File: config.mk
export PLATFORM = ihp-sg13g2
export DESIGN_NAME = iopad_in_filter
export DESIGN_NICKNAME = d
export VERILOG_FILES = /design/src/rtl/iopad_pkg.sv /design/src/rtl/iopad_in_filter_lane.sv /design/src/rtl/iopad_in_filter.sv
export SDC_FILE = /design/constraint.sdc
export NUM_CORES = 1
export LEC_CHECK = 0
export BUFFER_PORTS_ARGS = -buffer_cell sg13g2_buf_2
export CORE_AREA = 18 18 81 84
export CTS_BUF_LIST = sg13g2_buf_4 sg13g2_buf_8 sg13g2_buf_16
export CTS_CLUSTER_DIAMETER = 50
export DETAILED_ROUTE_END_ITERATION = 7
export DIE_AREA = 0 0 99 102
export PLACE_DENSITY = 0.77
export SLEW_MARGIN = 20
export SYNTH_ARGS = -nofsm -noshare
export SYNTH_HDL_FRONTEND = slang
export SYNTH_SLANG_ARGS = --single-unit
File: constraint.sdc
create_clock -name clk -period 0.8 [get_ports clk]
set_input_delay 0.08 -clock clk [delete_from_list [all_inputs] [get_ports clk]]
set_output_delay 0.08 -clock clk [all_outputs]
set_load 0.005 [all_outputs]
File: src/rtl/iopad_pkg.sv
// iopad_pkg: shared types and defaults for the pad input filter.
// Lane state encoding plus default synchroniser/debounce depths.
package iopad_pkg;

  typedef enum logic [1:0] {
    STABLE_LO = 2'd0,
    CHK_HI    = 2'd1,
    STABLE_HI = 2'd2,
    CHK_LO    = 2'd3
  } iopad_lane_state_e;

  localparam int IOPAD_SYNC_STAGES_DEF = 2;
  localparam int IOPAD_DEBOUNCE_DEF    = 4;

endpackage

File: src/rtl/iopad_in_filter_lane.sv
// iopad_in_filter_lane: one pad lane -- sync chain, debounce FSM,
// registered clean level and single-cycle edge pulses.
module iopad_in_filter_lane
  import iopad_pkg::*;
#(
  parameter int SYNC_STAGES     = IOPAD_SYNC_STAGES_DEF,
  parameter int DEBOUNCE_CYCLES = IOPAD_DEBOUNCE_DEF,
  parameter int CNT_W           = $clog2(DEBOUNCE_CYCLES)
) (
  input  logic clk,
  input  logic rst_n,
  input  logic condition,
  input  logic pad,
  output logic clean,
  output logic rise,
  output logic fall
);

  localparam logic [CNT_W-1:0] CNT_LAST = CNT_W'(DEBOUNCE_CYCLES - 1);
  localparam logic [CNT_W-1:0] CNT_ONE  = CNT_W'(1);

  logic [SYNC_STAGES-1:0] sync_q;
  logic                   s;

  iopad_lane_state_e state_q, state_d;
  logic [CNT_W-1:0]  cnt_q, cnt_d;
  logic              clean_q, clean_d;
  logic              rise_q, rise_d;
  logic              fall_q, fall_d;

  // Sync chain keeps running even while the lane is gated off.
  always_ff @(posedge clk or negedge rst_n) begin
    if (!rst_n) begin
      sync_q <= '0;
    end else begin
      sync_q <= {sync_q[SYNC_STAGES-2:0], pad};
    end
  end

  assign s = sync_q[SYNC_STAGES-1];

  always_comb begin
    state_d = state_q;
    cnt_d   = cnt_q;
    rise_d  = 1'b0;
    fall_d  = 1'b0;
    if (!condition) begin
      state_d = STABLE_LO;
      cnt_d   = '0;
    end else begin
      unique case (state_q)
        STABLE_LO: begin
          if (s) begin
            state_d = CHK_HI;
            cnt_d   = CNT_ONE;
          end
        end
        CHK_HI: begin
          if (!s) begin
            state_d = STABLE_LO;
            cnt_d   = '0;
          end else if (cnt_q == CNT_LAST) begin
            state_d = STABLE_HI;
            cnt_d   = '0;
            rise_d  = 1'b1;
          end else begin
            cnt_d = cnt_q + CNT_ONE;
          end
        end
        STABLE_HI: begin
          if (!s) begin
            state_d = CHK_LO;
            cnt_d   = CNT_ONE;
          end
        end
        CHK_LO: begin
          if (s) begin
            state_d = STABLE_HI;
            cnt_d   = '0;
          end else if (cnt_q == CNT_LAST) begin
            state_d = STABLE_LO;
            cnt_d   = '0;
            fall_d  = 1'b1;
          end else begin
            cnt_d = cnt_q + CNT_ONE;
          end
        end
        default: begin
          state_d = STABLE_LO;
          cnt_d   = '0;
        end
      endcase
    end
    clean_d = (state_d == STABLE_HI) || (state_d == CHK_LO);
  end

  always_ff @(posedge clk or negedge rst_n) begin
    if (!rst_n) begin
      state_q <= STABLE_LO;
      cnt_q   <= '0;
      clean_q <= 1'b0;
      rise_q  <= 1'b0;
      fall_q  <= 1'b0;
    end else begin
      state_q <= state_d;
      cnt_q   <= cnt_d;
      clean_q <= clean_d;
      rise_q  <= rise_d;
      fall_q  <= fall_d;
    end
  end

  assign clean = clean_q;
  assign rise  = rise_q;
  assign fall  = fall_q;

endmodule

File: src/rtl/iopad_in_filter.sv
// iopad_in_filter: per-pad synchronise + debounce for N_PADS lanes,
// all gated by a shared condition enable.
module iopad_in_filter
  import iopad_pkg::*;
#(
  parameter int N_PADS          = 3,
  parameter int SYNC_STAGES     = IOPAD_SYNC_STAGES_DEF,
  parameter int DEBOUNCE_CYCLES = IOPAD_DEBOUNCE_DEF,
  parameter int CNT_W           = $clog2(DEBOUNCE_CYCLES)
) (
  input  logic              clk,
  input  logic              rst_n,
  input  logic              condition,
  input  logic [N_PADS-1:0] fs_in,
  output logic [N_PADS-1:0] fs_clean,
  output logic [N_PADS-1:0] fs_rise,
  output logic [N_PADS-1:0] fs_fall
);

  for (genvar i = 0; i < N_PADS; i++) begin : g_lane
    iopad_in_filter_lane #(
      .SYNC_STAGES     (SYNC_STAGES),
      .DEBOUNCE_CYCLES (DEBOUNCE_CYCLES),
      .CNT_W           (CNT_W)
    ) u_lane (
      .clk       (clk),
      .rst_n     (rst_n),
      .condition (condition),
      .pad       (fs_in[i]),
      .clean     (fs_clean[i]),
      .rise      (fs_rise[i]),
      .fall      (fs_fall[i])
    );
  end

endmodule
==> results of run 1 <==
-- worst max-delay path, delay by kind of cell, from the launching register on --
kind	cells	cell delay (ps)
xor gates and xnor gates	1	190
DFF	1	230
and+or+nand+nor	2	220
-- flip-flops by register name, summed over array words and instances (netlist names) --
| name | cells |
|---|---|
| g_lane.u_lane.fall | 3 |
| g_lane.u_lane.clean | 2 |
| g_lane.u_lane.state_q | 4 |
| g_lane.u_lane.rise | 3 |
| g_lane.u_lane.sync_q | 6 |
| g_lane.u_lane.cnt_q | 6 |
-- stage by stage --
step	area (sq um)	setup slack, ps	power [mW]
finish	2016	39.06	2.202
global route	2016	0.9262	2.276
CTS	2014	40.52	2.220
detailed placement	1892	55.34	1.757
global placement	1892	74.54	1.752
floorplan	1805	120.0	1.721
-- area by class of cell --
cell class,instances,share of cell area
multi-input combinational,45,0.2520
inverter,6,0.01620
timing repair buffer,23,0.1116
sequential,24,0.5842
clock buffer,5,0.03600
-- cells in the final DEF, fill, tap and decap left out --
master / netlist / final
xor2_1: 6 / 6
buf_2: 1 / 17
nand3_1: 3 / 3
dfrbpq_2: 0 / 1
o21ai_1: 3 / 3
nand2_1: 3 / 3
and3_1: 6 / 6
nor3_1: 6 / 6
mux2_1: 2 / 2
nand3b_1: 3 / 3
buf_1: 9 / 3
or2_1: 3 / 3
buf_4: 1 / 5
mux2_2: 1 / 1
dlygate4sd3_1: 0 / 3
and2_1: 3 / 3
nand4_1: 6 / 6
dfrbpq_1: 24 / 23
inv_1: 6 / 6
-- report_power, final --
part	switching [mW]	internal (mW)	total (mW)
Sequential	0.0220	1.65	1.67
Clock	0.224	0.230	0.454
Combinational	0.0377	0.0414	0.0791
Total	0.284	1.92	2.20
-- worst max-delay path by stage --
stage,start,slack (ps),to,depth (start not counted)
6_report,g_lane[1].u_lane.clean,40,g_lane[1].u_lane.cnt_q[0],3
5_1_grt,g_lane[2].u_lane.sync_q[1],0.9,g_lane[2].u_lane.cnt_q[0],3
4_1_cts,g_lane[1].u_lane.clean,40,g_lane[1].u_lane.cnt_q[0],3
3_5_place_dp,g_lane[2].u_lane.clean,60,g_lane[2].u_lane.cnt_q[0],3
3_3_place_gp,g_lane[2].u_lane.sync_q[1],70,g_lane[2].u_lane.cnt_q[0],3
2_1_floorplan,g_lane[1].u_lane.clean,120,g_lane[1].u_lane.cnt_q[0],3
-- cells by family after synthesis --
family	count (synthesis)	synth area share
simple gates	33	0.1869
flops	24	0.6513
buf+inv	17	0.06734
xor+xnor	6	0.04824
compound gates	3	0.01508
mux	3	0.03116
-- timing repair --
action                                 4_1_cts  5_1_grt
setup endpoints to repair                    0        4
gates resized for setup                      0        1
endpoints found under the hold margin        3        0
hold buffers                                 3        0
-- layer usage --
layer,vias up,GRT usage,wire (microns)
Metal1,337,-,-
Metal2,260,0.09544,1373
Metal3,2,0.05128,870
Metal4,0,0,7
Metal5,-,0,0
==> impl_metrics.toml, run 1 <==
[timing]
relSlewSlack = 0.9364
setup_tns_ps = 0
finalClockSkew_ps = 1.639
fmax_ghz = 1.314
drv_fanout = 0
slew_violations = 0
grt_setup_unrepaired = "false"
hold_viol = 0
fin_crit_sh = 0.9512
worstMarginPinSlew_ps = 159.6
setup_viol = 0
hold_ws_ps = 105.1
period_needed_ps = 760.9

[critical_path]
crit_type = "reg2reg"
cpMaxStageDelayCell = "dfrbpq_1"
worstPathCellList = "xor2_1 -> or2_1 -> and3_1"
cp-start-kind = "flop"
worstPathArrival_ps = 830
reg2reg_slack_ps = 40
slowest_delay_ps = 230
end_kind = "flop"
required_ps = 870
worstPathMaxFanout = 5
reg2reg_to = "g_lane[1].u_lane.cnt_q[0]"
r2r-start = "g_lane[1].u_lane.clean"
reg2reg_depth = 3

[placed_design]
io_buffers = 14
dpl.hpwl_microns = 1693
gp_congestion = 0.4961
placed_cells = 95

[floorplan]
coreArea_sq_um = 4010
initial_core_util = 0.4502
dieArea_sq_um = 10100
fp.dieW_microns = 99
num_rows = 17
taps = 0
ioPinCount = 15
die_height_microns = 102

[finish]
final_nets = 111
fin_util = 0.5027
multi_input_area_sq_um = 508.0
fin_cells = 103
register_area_sq_um = 1178
drive_above_1_share = 0.2330
antenna_cells = 0
fillers = 212
synthToLayoutAreaGrowth_pct = 11.66

[drt]
route.vias.total = 599
drt_iter0_markers = 48
drt_wl_total_microns = 2251
first_pass_iters = 4
drc = 0
routedWlPerCell_microns = 21.85
ant_nets = 0
vias_per_cell = 5.816

[logic_synthesis]
synth_area_leader_cell = "dfrbpq_1"
synth_area_leaders = "dfrbpq_1 (65%), xor2_1 (4.8%), and3_1 (4.2%)"
ys_seq_area_frac = 0.6513
ys_seq_elements = 24
synthCells = 86
yosys-top-cells-count = "dfrbpq_1 (24), buf_1 (9)"
synth_cell_types = 17
synth_warnings = 1
yosysMostFrequentCell = "dfrbpq_1"
syn_area_sq_um = 1805
syn_nets = 92
yosysTopAreaCellShare = 0.6513
synth_flop_cell = "dfrbpq_1"
syn_avg_cell_area_sq_um = 20.99

[clock_network]
clockRootBuffer = "buf_4"
cts.clk_slew.worst_paths_ps = 40
numCtsBuffers = 5
cts_tree = "done"
cts-htree-levels = 2
clk_path_buf_depth = 2
cts_setup_buffers = 0
clk_latency_ps = 190
clock-sinks = 24

[global_routing]
grt_first_pass_wirelength_microns = 3693
first_global_vias = 590
gr-total-overflow = 0
antenna_found_initial = 0
grt_max_degree = 9
grt_use_total = 0.03557

[flow_run]
drv_cap = 0

[power_and_ir_drop]
powerDensity_nw_per_um2 = 1092
leakage_nw = 137.0
ir_worst_vdd_v = 0.007709

[hold_path]
whs_endpoint = "g_lane[2].u_lane.clean"
whs_path_depth = 2
hp-start = "condition"
min_path_type = "in2reg"

[status]
status = "finished clean"
Power figures use the tool's default switching activity.
==> run 2, diff against run 1 <==
--- a/config.mk
+++ b/config.mk
@@ -12,6 +12,7 @@
 export DETAILED_ROUTE_END_ITERATION = 7
 export DIE_AREA = 0 0 99 102
 export PLACE_DENSITY = 0.77
+export RECOVER_POWER = 25
 export SLEW_MARGIN = 20
 export SYNTH_ARGS = -nofsm -noshare
 export SYNTH_HDL_FRONTEND = slang
==> run 2 against run 1 <==
  * Core utilization shrank 0.091 points
  * Die area did not move
  * Via count down 0.83%
  * Hold slack improved by 1.6 ps
  * Routed wire length up 0.18%
  * Critical path depth stayed put
==> impl_metrics.toml, run 2 (synthesized netlist as in run 1, its figures left out) <==
[drt]
route.vias.total = 594
routedWlPerCell_microns = 21.89
drt_iter0_markers = 42
ant_nets = 0
drc = 0
vias_per_cell = 5.767
first_pass_iters = 2
drt_wl_total_microns = 2255

[finish]
layout_common_cells = "dfrbpq_1 (23), buf_2 (15)"
fillers = 213
reg_top3 = "g_lane.u_lane.cnt_q (6), g_lane.u_lane.sync_q (6), g_lane.u_lane.state_q (4)"
drive_above_1_share = 0.2136
design_area_sq_um = 2012
final_nets = 111
multi_input_area_sq_um = 508.0
synthToLayoutAreaGrowth_pct = 11.46
final_common_cell = "dfrbpq_1"
fin_util = 0.5018
antenna_cells = 0
register_area_sq_um = 1178

[placed_design]
gp_congestion = 0.4961
placed_area_sq_um = 1892
io_buffers = 14
dpl.hpwl_microns = 1693

[clock_network]
clock-sinks = 24
cts.clk_slew.worst_paths_ps = 40
numCtsBuffers = 5
clockRootBuffer = "buf_4"
cts_tree = "done"
clk_path_buf_depth = 2
clk_latency_ps = 190
cts-htree-levels = 2

[timing]
grt_setup_unrepaired = "false"
hold_viol = 0
finalClockSkew_ps = 2.045
setup_tns_ps = 0
period_needed_ps = 754.5
fin_crit_sh = 0.9431
slew_violations = 0
drv_fanout = 0
setup_viol = 0
relSlewSlack = 0.9172
worstMarginPinSlew_ps = 207.7
fmax_ghz = 1.325

[global_routing]
first_global_vias = 590
grt_use_total = 0.03557
grt_max_degree = 9
gr-total-overflow = 0
grt_first_pass_wirelength_microns = 3693
antenna_found_initial = 0

[floorplan]
die_height_microns = 102
num_rows = 17
dieArea_sq_um = 10100
initial_core_util = 0.4502
fp.dieW_microns = 99
taps = 0
ioPinCount = 15
coreArea_sq_um = 4010

[critical_path]
crit_type = "reg2reg"
end_kind = "flop"
required_ps = 870
cp-start-kind = "flop"
reg2reg_slack_ps = 50
worstPathMaxFanout = 5
cpMaxStageDelayCell = "dfrbpq_1"
slowest_delay_ps = 220
worstPathArrival_ps = 830
worstPathCellList = "xor2_1 -> or2_1 -> and3_1"

[power_and_ir_drop]
ir_worst_vdd_v = 0.007708
leakage_nw = 136.9
powerDensity_nw_per_um2 = 1094

[flow_run]
drv_cap = 0

[status]
status = "finished clean"

[hold_path]
min_path_type = "in2reg"
## run 2: cell count changes in the layout (fill, tap and decap cells not counted)
| cell | previous run | this run |
|---|---|---|
| buf_1 | 3 | 5 |
| buf_2 | 17 | 15 |
## run 2: report_power, final
part / switching (mW) / internal [mW] / total [mW]
clock: 0.225 / 0.230 / 0.455
sequential: 0.0222 / 1.65 / 1.67
combinational: 0.0374 / 0.0402 / 0.0777
## run 2: what timing repair did
| item | in CTS | in global routing |
|---|---|---|
| setup buffers | 0 | 0 |
| hold buffers | 3 | 0 |
| endpoints found under the setup margin | 0 | 4 |
| gates resized for setup | 0 | 1 |
| endpoints found under the hold margin | 3 | 0 |
## run 2: metal layers
layer / part of all wire / routed length [microns] / track usage
Metal2: 0.60 / 1360 / 0.09544
Metal3: 0.39 / 881 / 0.05128
Metal4: 0.0062 / 14 / 0
Metal5: 0 / 0 / 0
## run 2: metrics by stage
stage	power (mW)	instances	hold WS, ps	setup slack [ps]
floorplan	1.721	86	112.2	120.0
global placement	1.752	95	171.3	74.54
detailed placement	1.757	95	170.9	55.34
CTS	2.220	103	100.9	40.52
global route	2.275	103	105.1	0.9262
finish	2.201	103	106.7	45.49
## run 2: final timing paths
check                                           startpoint                          to  cells after the start
worst min-delay path                             condition      g_lane[2].u_lane.clean                      2
max in group asynchronous                            rst_n   g_lane[0].u_lane.cnt_q[0]                      2
worst max register to register      g_lane[1].u_lane.clean   g_lane[1].u_lane.cnt_q[0]                      3
min in group asynchronous                            rst_n  g_lane[2].u_lane.sync_q[1]                      1
worst max-delay path                g_lane[1].u_lane.clean   g_lane[1].u_lane.cnt_q[0]                      3
worst min register to register  g_lane[2].u_lane.sync_q[0]  g_lane[2].u_lane.sync_q[1]                      0
## run 2: worst max-delay path: cells and delay by family (launching register included)
kind / cells / cell delay, ps
xor+xnor: 1 / 190
simple gates: 2 / 220
flops: 1 / 220
## run 2: layout make-up
type | instances | area share
clock buffer | 5 | 0.03607
sequential | 24 | 0.5852
timing repair buffer | 23 | 0.1100
multi-input combinational | 45 | 0.2525
inverter | 6 | 0.01623
==> run 3, diff against run 2 <==
--- a/config.mk
+++ b/config.mk
@@ -6,14 +6,13 @@
 export NUM_CORES = 1
 export LEC_CHECK = 0
 export BUFFER_PORTS_ARGS = -buffer_cell sg13g2_buf_2
-export CORE_AREA = 18 18 81 84
+export CORE_AREA = 20 20 83 86
 export CTS_BUF_LIST = sg13g2_buf_4 sg13g2_buf_8 sg13g2_buf_16
 export CTS_CLUSTER_DIAMETER = 50
 export DETAILED_ROUTE_END_ITERATION = 7
-export DIE_AREA = 0 0 99 102
+export DIE_AREA = 0 0 103 106
 export PLACE_DENSITY = 0.77
 export RECOVER_POWER = 25
-export SLEW_MARGIN = 20
 export SYNTH_ARGS = -nofsm -noshare
 export SYNTH_HDL_FRONTEND = slang
 export SYNTH_SLANG_ARGS = --single-unit
==> run 3 against run 2 <==
  * Maximum frequency down 2.3%
  * Final cell count up 4.9%
  * Core utilization up 4.1 points
  * Routed wire length up 4.9%
  * Register-to-register slack worse by 20 ps
  * Flip-flop and latch count unchanged
  * Sequential share of layout area down 0.95 points
  * Largest cell class unchanged
  * Highest routed layer unchanged
==> impl_metrics.toml, run 3 (synthesized netlist as in run 1, its figures left out) <==
[critical_path]
worstPathMaxFanout = 4
end_kind = "flop"
worstPathArrival_ps = 840
worstPathCellList = "xor2_1 -> or2_1 -> and3_1"
cpMaxStageDelayCell = "dfrbpq_1"
crit_type = "reg2reg"
required_ps = 870
slowest_delay_ps = 220
cp-start-kind = "flop"

[global_routing]
grt_first_pass_wirelength_microns = 3960
gr-total-overflow = 0
grt_max_degree = 9
antenna_found_initial = 0
grt_use_total = 0.03343
first_global_vias = 654

[clock_network]
clockRootBuffer = "buf_4"
cts_tree = "done"
cts-htree-levels = 2
clock-sinks = 24
clk_latency_ps = 180
cts.clk_slew.worst_paths_ps = 40
numCtsBuffers = 5
clk_path_buf_depth = 2

[placed_design]
io_buffers = 14
gp_congestion = 0.4864
dpl.hpwl_microns = 1810
placed_cells = 98

[floorplan]
initial_core_util = 0.4784
die_height_microns = 106
fp.dieW_microns = 103
coreArea_sq_um = 3774
dieArea_sq_um = 10920
ioPinCount = 15
taps = 0
num_rows = 16

[timing]
slew_violations = 0
period_needed_ps = 772.0
worstMarginPinSlew_ps = 185.7
finalClockSkew_ps = 1.371
fin_crit_sh = 0.9650
fmax_ghz = 1.295
hold_viol = 0
hold_ws_ps = 100.7
setup_viol = 0
relSlewSlack = 0.9259
drv_fanout = 0

[finish]
final_nets = 116
layout_common_cells = "dfrbpq_1 (22), buf_2 (14), buf_1 (11)"
fin_cells = 108
antenna_cells = 0
synthToLayoutAreaGrowth_pct = 13.47
reg_top3 = "g_lane.u_lane.cnt_q (6), g_lane.u_lane.sync_q (6), g_lane.u_lane.state_q (4)"
final_common_cell = "dfrbpq_1"
fillers = 202
drive_above_1_share = 0.2037

[drt]
routedWlPerCell_microns = 21.91
ant_nets = 0
drt_wl_total_microns = 2366
route.vias.total = 631
drc = 0
drt_iter0_markers = 23
vias_per_cell = 5.843
first_pass_iters = 4

[power_and_ir_drop]
powerDensity_nw_per_um2 = 1077
total_power_mw = 2.206
leakage_nw = 118.8
ir_worst_vdd_v = 0.009077

[status]
status = "finished clean"

[flow_run]
drv_cap = 0

[hold_path]
min_path_type = "in2reg"
-- run 3: cell types whose count changed in the layout (fill, tap and decap cells not counted) --
cell      previous run  this run
buf_1                5        11
buf_2               15        14
dfrbpq_1            23        22
dfrbpq_2             1         2
-- run 3: layer usage --
layer | track usage | vias up | routed length [microns]
Metal4 | 0 | 0 | 15
Metal1 | - | 349 | -
Metal3 | 0.05234 | 6 | 996
Metal5 | 0 | - | 0
Metal2 | 0.08644 | 276 | 1353
-- run 3: cell type report --
type / instances / area (sq um) / area share
Inverter: 6 / 32.66 / 0.01594
Timing Repair Buffer: 28 / 255.8 / 0.1249
Multi-Input combinational cell: 45 / 508.0 / 0.2480
Sequential cell: 24 / 1179 / 0.5757
Clock buffer: 5 / 72.58 / 0.03543
-- run 3: worst paths after layout --
path	from	slack, ps	depth (start not counted)	endpoint
setup / recovery	g_lane[2].u_lane.sync_q[1]	30	3	g_lane[2].u_lane.cnt_q[0]
hold / removal	condition	100	2	g_lane[0].u_lane.cnt_q[0]
setup reg to reg	g_lane[2].u_lane.sync_q[1]	30	3	g_lane[2].u_lane.cnt_q[0]
hold reg to reg	g_lane[0].u_lane.sync_q[0]	200	0	g_lane[0].u_lane.sync_q[1]
max in group asynchronous	rst_n	380	2	g_lane[0].u_lane.state_q[1]
min in group asynchronous	rst_n	170	1	g_lane[2].u_lane.clean
-- run 3: power breakdown --
part	internal, mW	switching [mW]
clock network	0.230	0.224
logic	0.0426	0.0391
registers	1.65	0.0232
total	1.92	0.286
-- run 3: through the flow --
stage | util | setup slack (ps) | instance area [sq um] | setup TNS (ps)
global route | 0.5428 | -4.952 | 2048 | -4.952
floorplan | - | 120.0 | 1805 | 0
detailed placement | 0.5067 | 28.56 | 1912 | 0
finish | 0.5428 | 27.99 | 2048 | 0
CTS | 0.5389 | 15.32 | 2034 | 0
global placement | 0.5067 | 85.57 | 1912 | 0
-- run 3: timing repair --
item,CTS,global route
gates resized for setup,0,2
hold buffers,3,0
setup buffers,0,2
setup endpoints to repair,0,4
hold endpoints to repair,3,0
-- run 3: critical path, delay by kind of cell (launching register included) --
family	cells	cell delay [ps]
flip-flops	1	220
AND/OR/NAND/NOR	2	240
XOR/XNOR	1	190
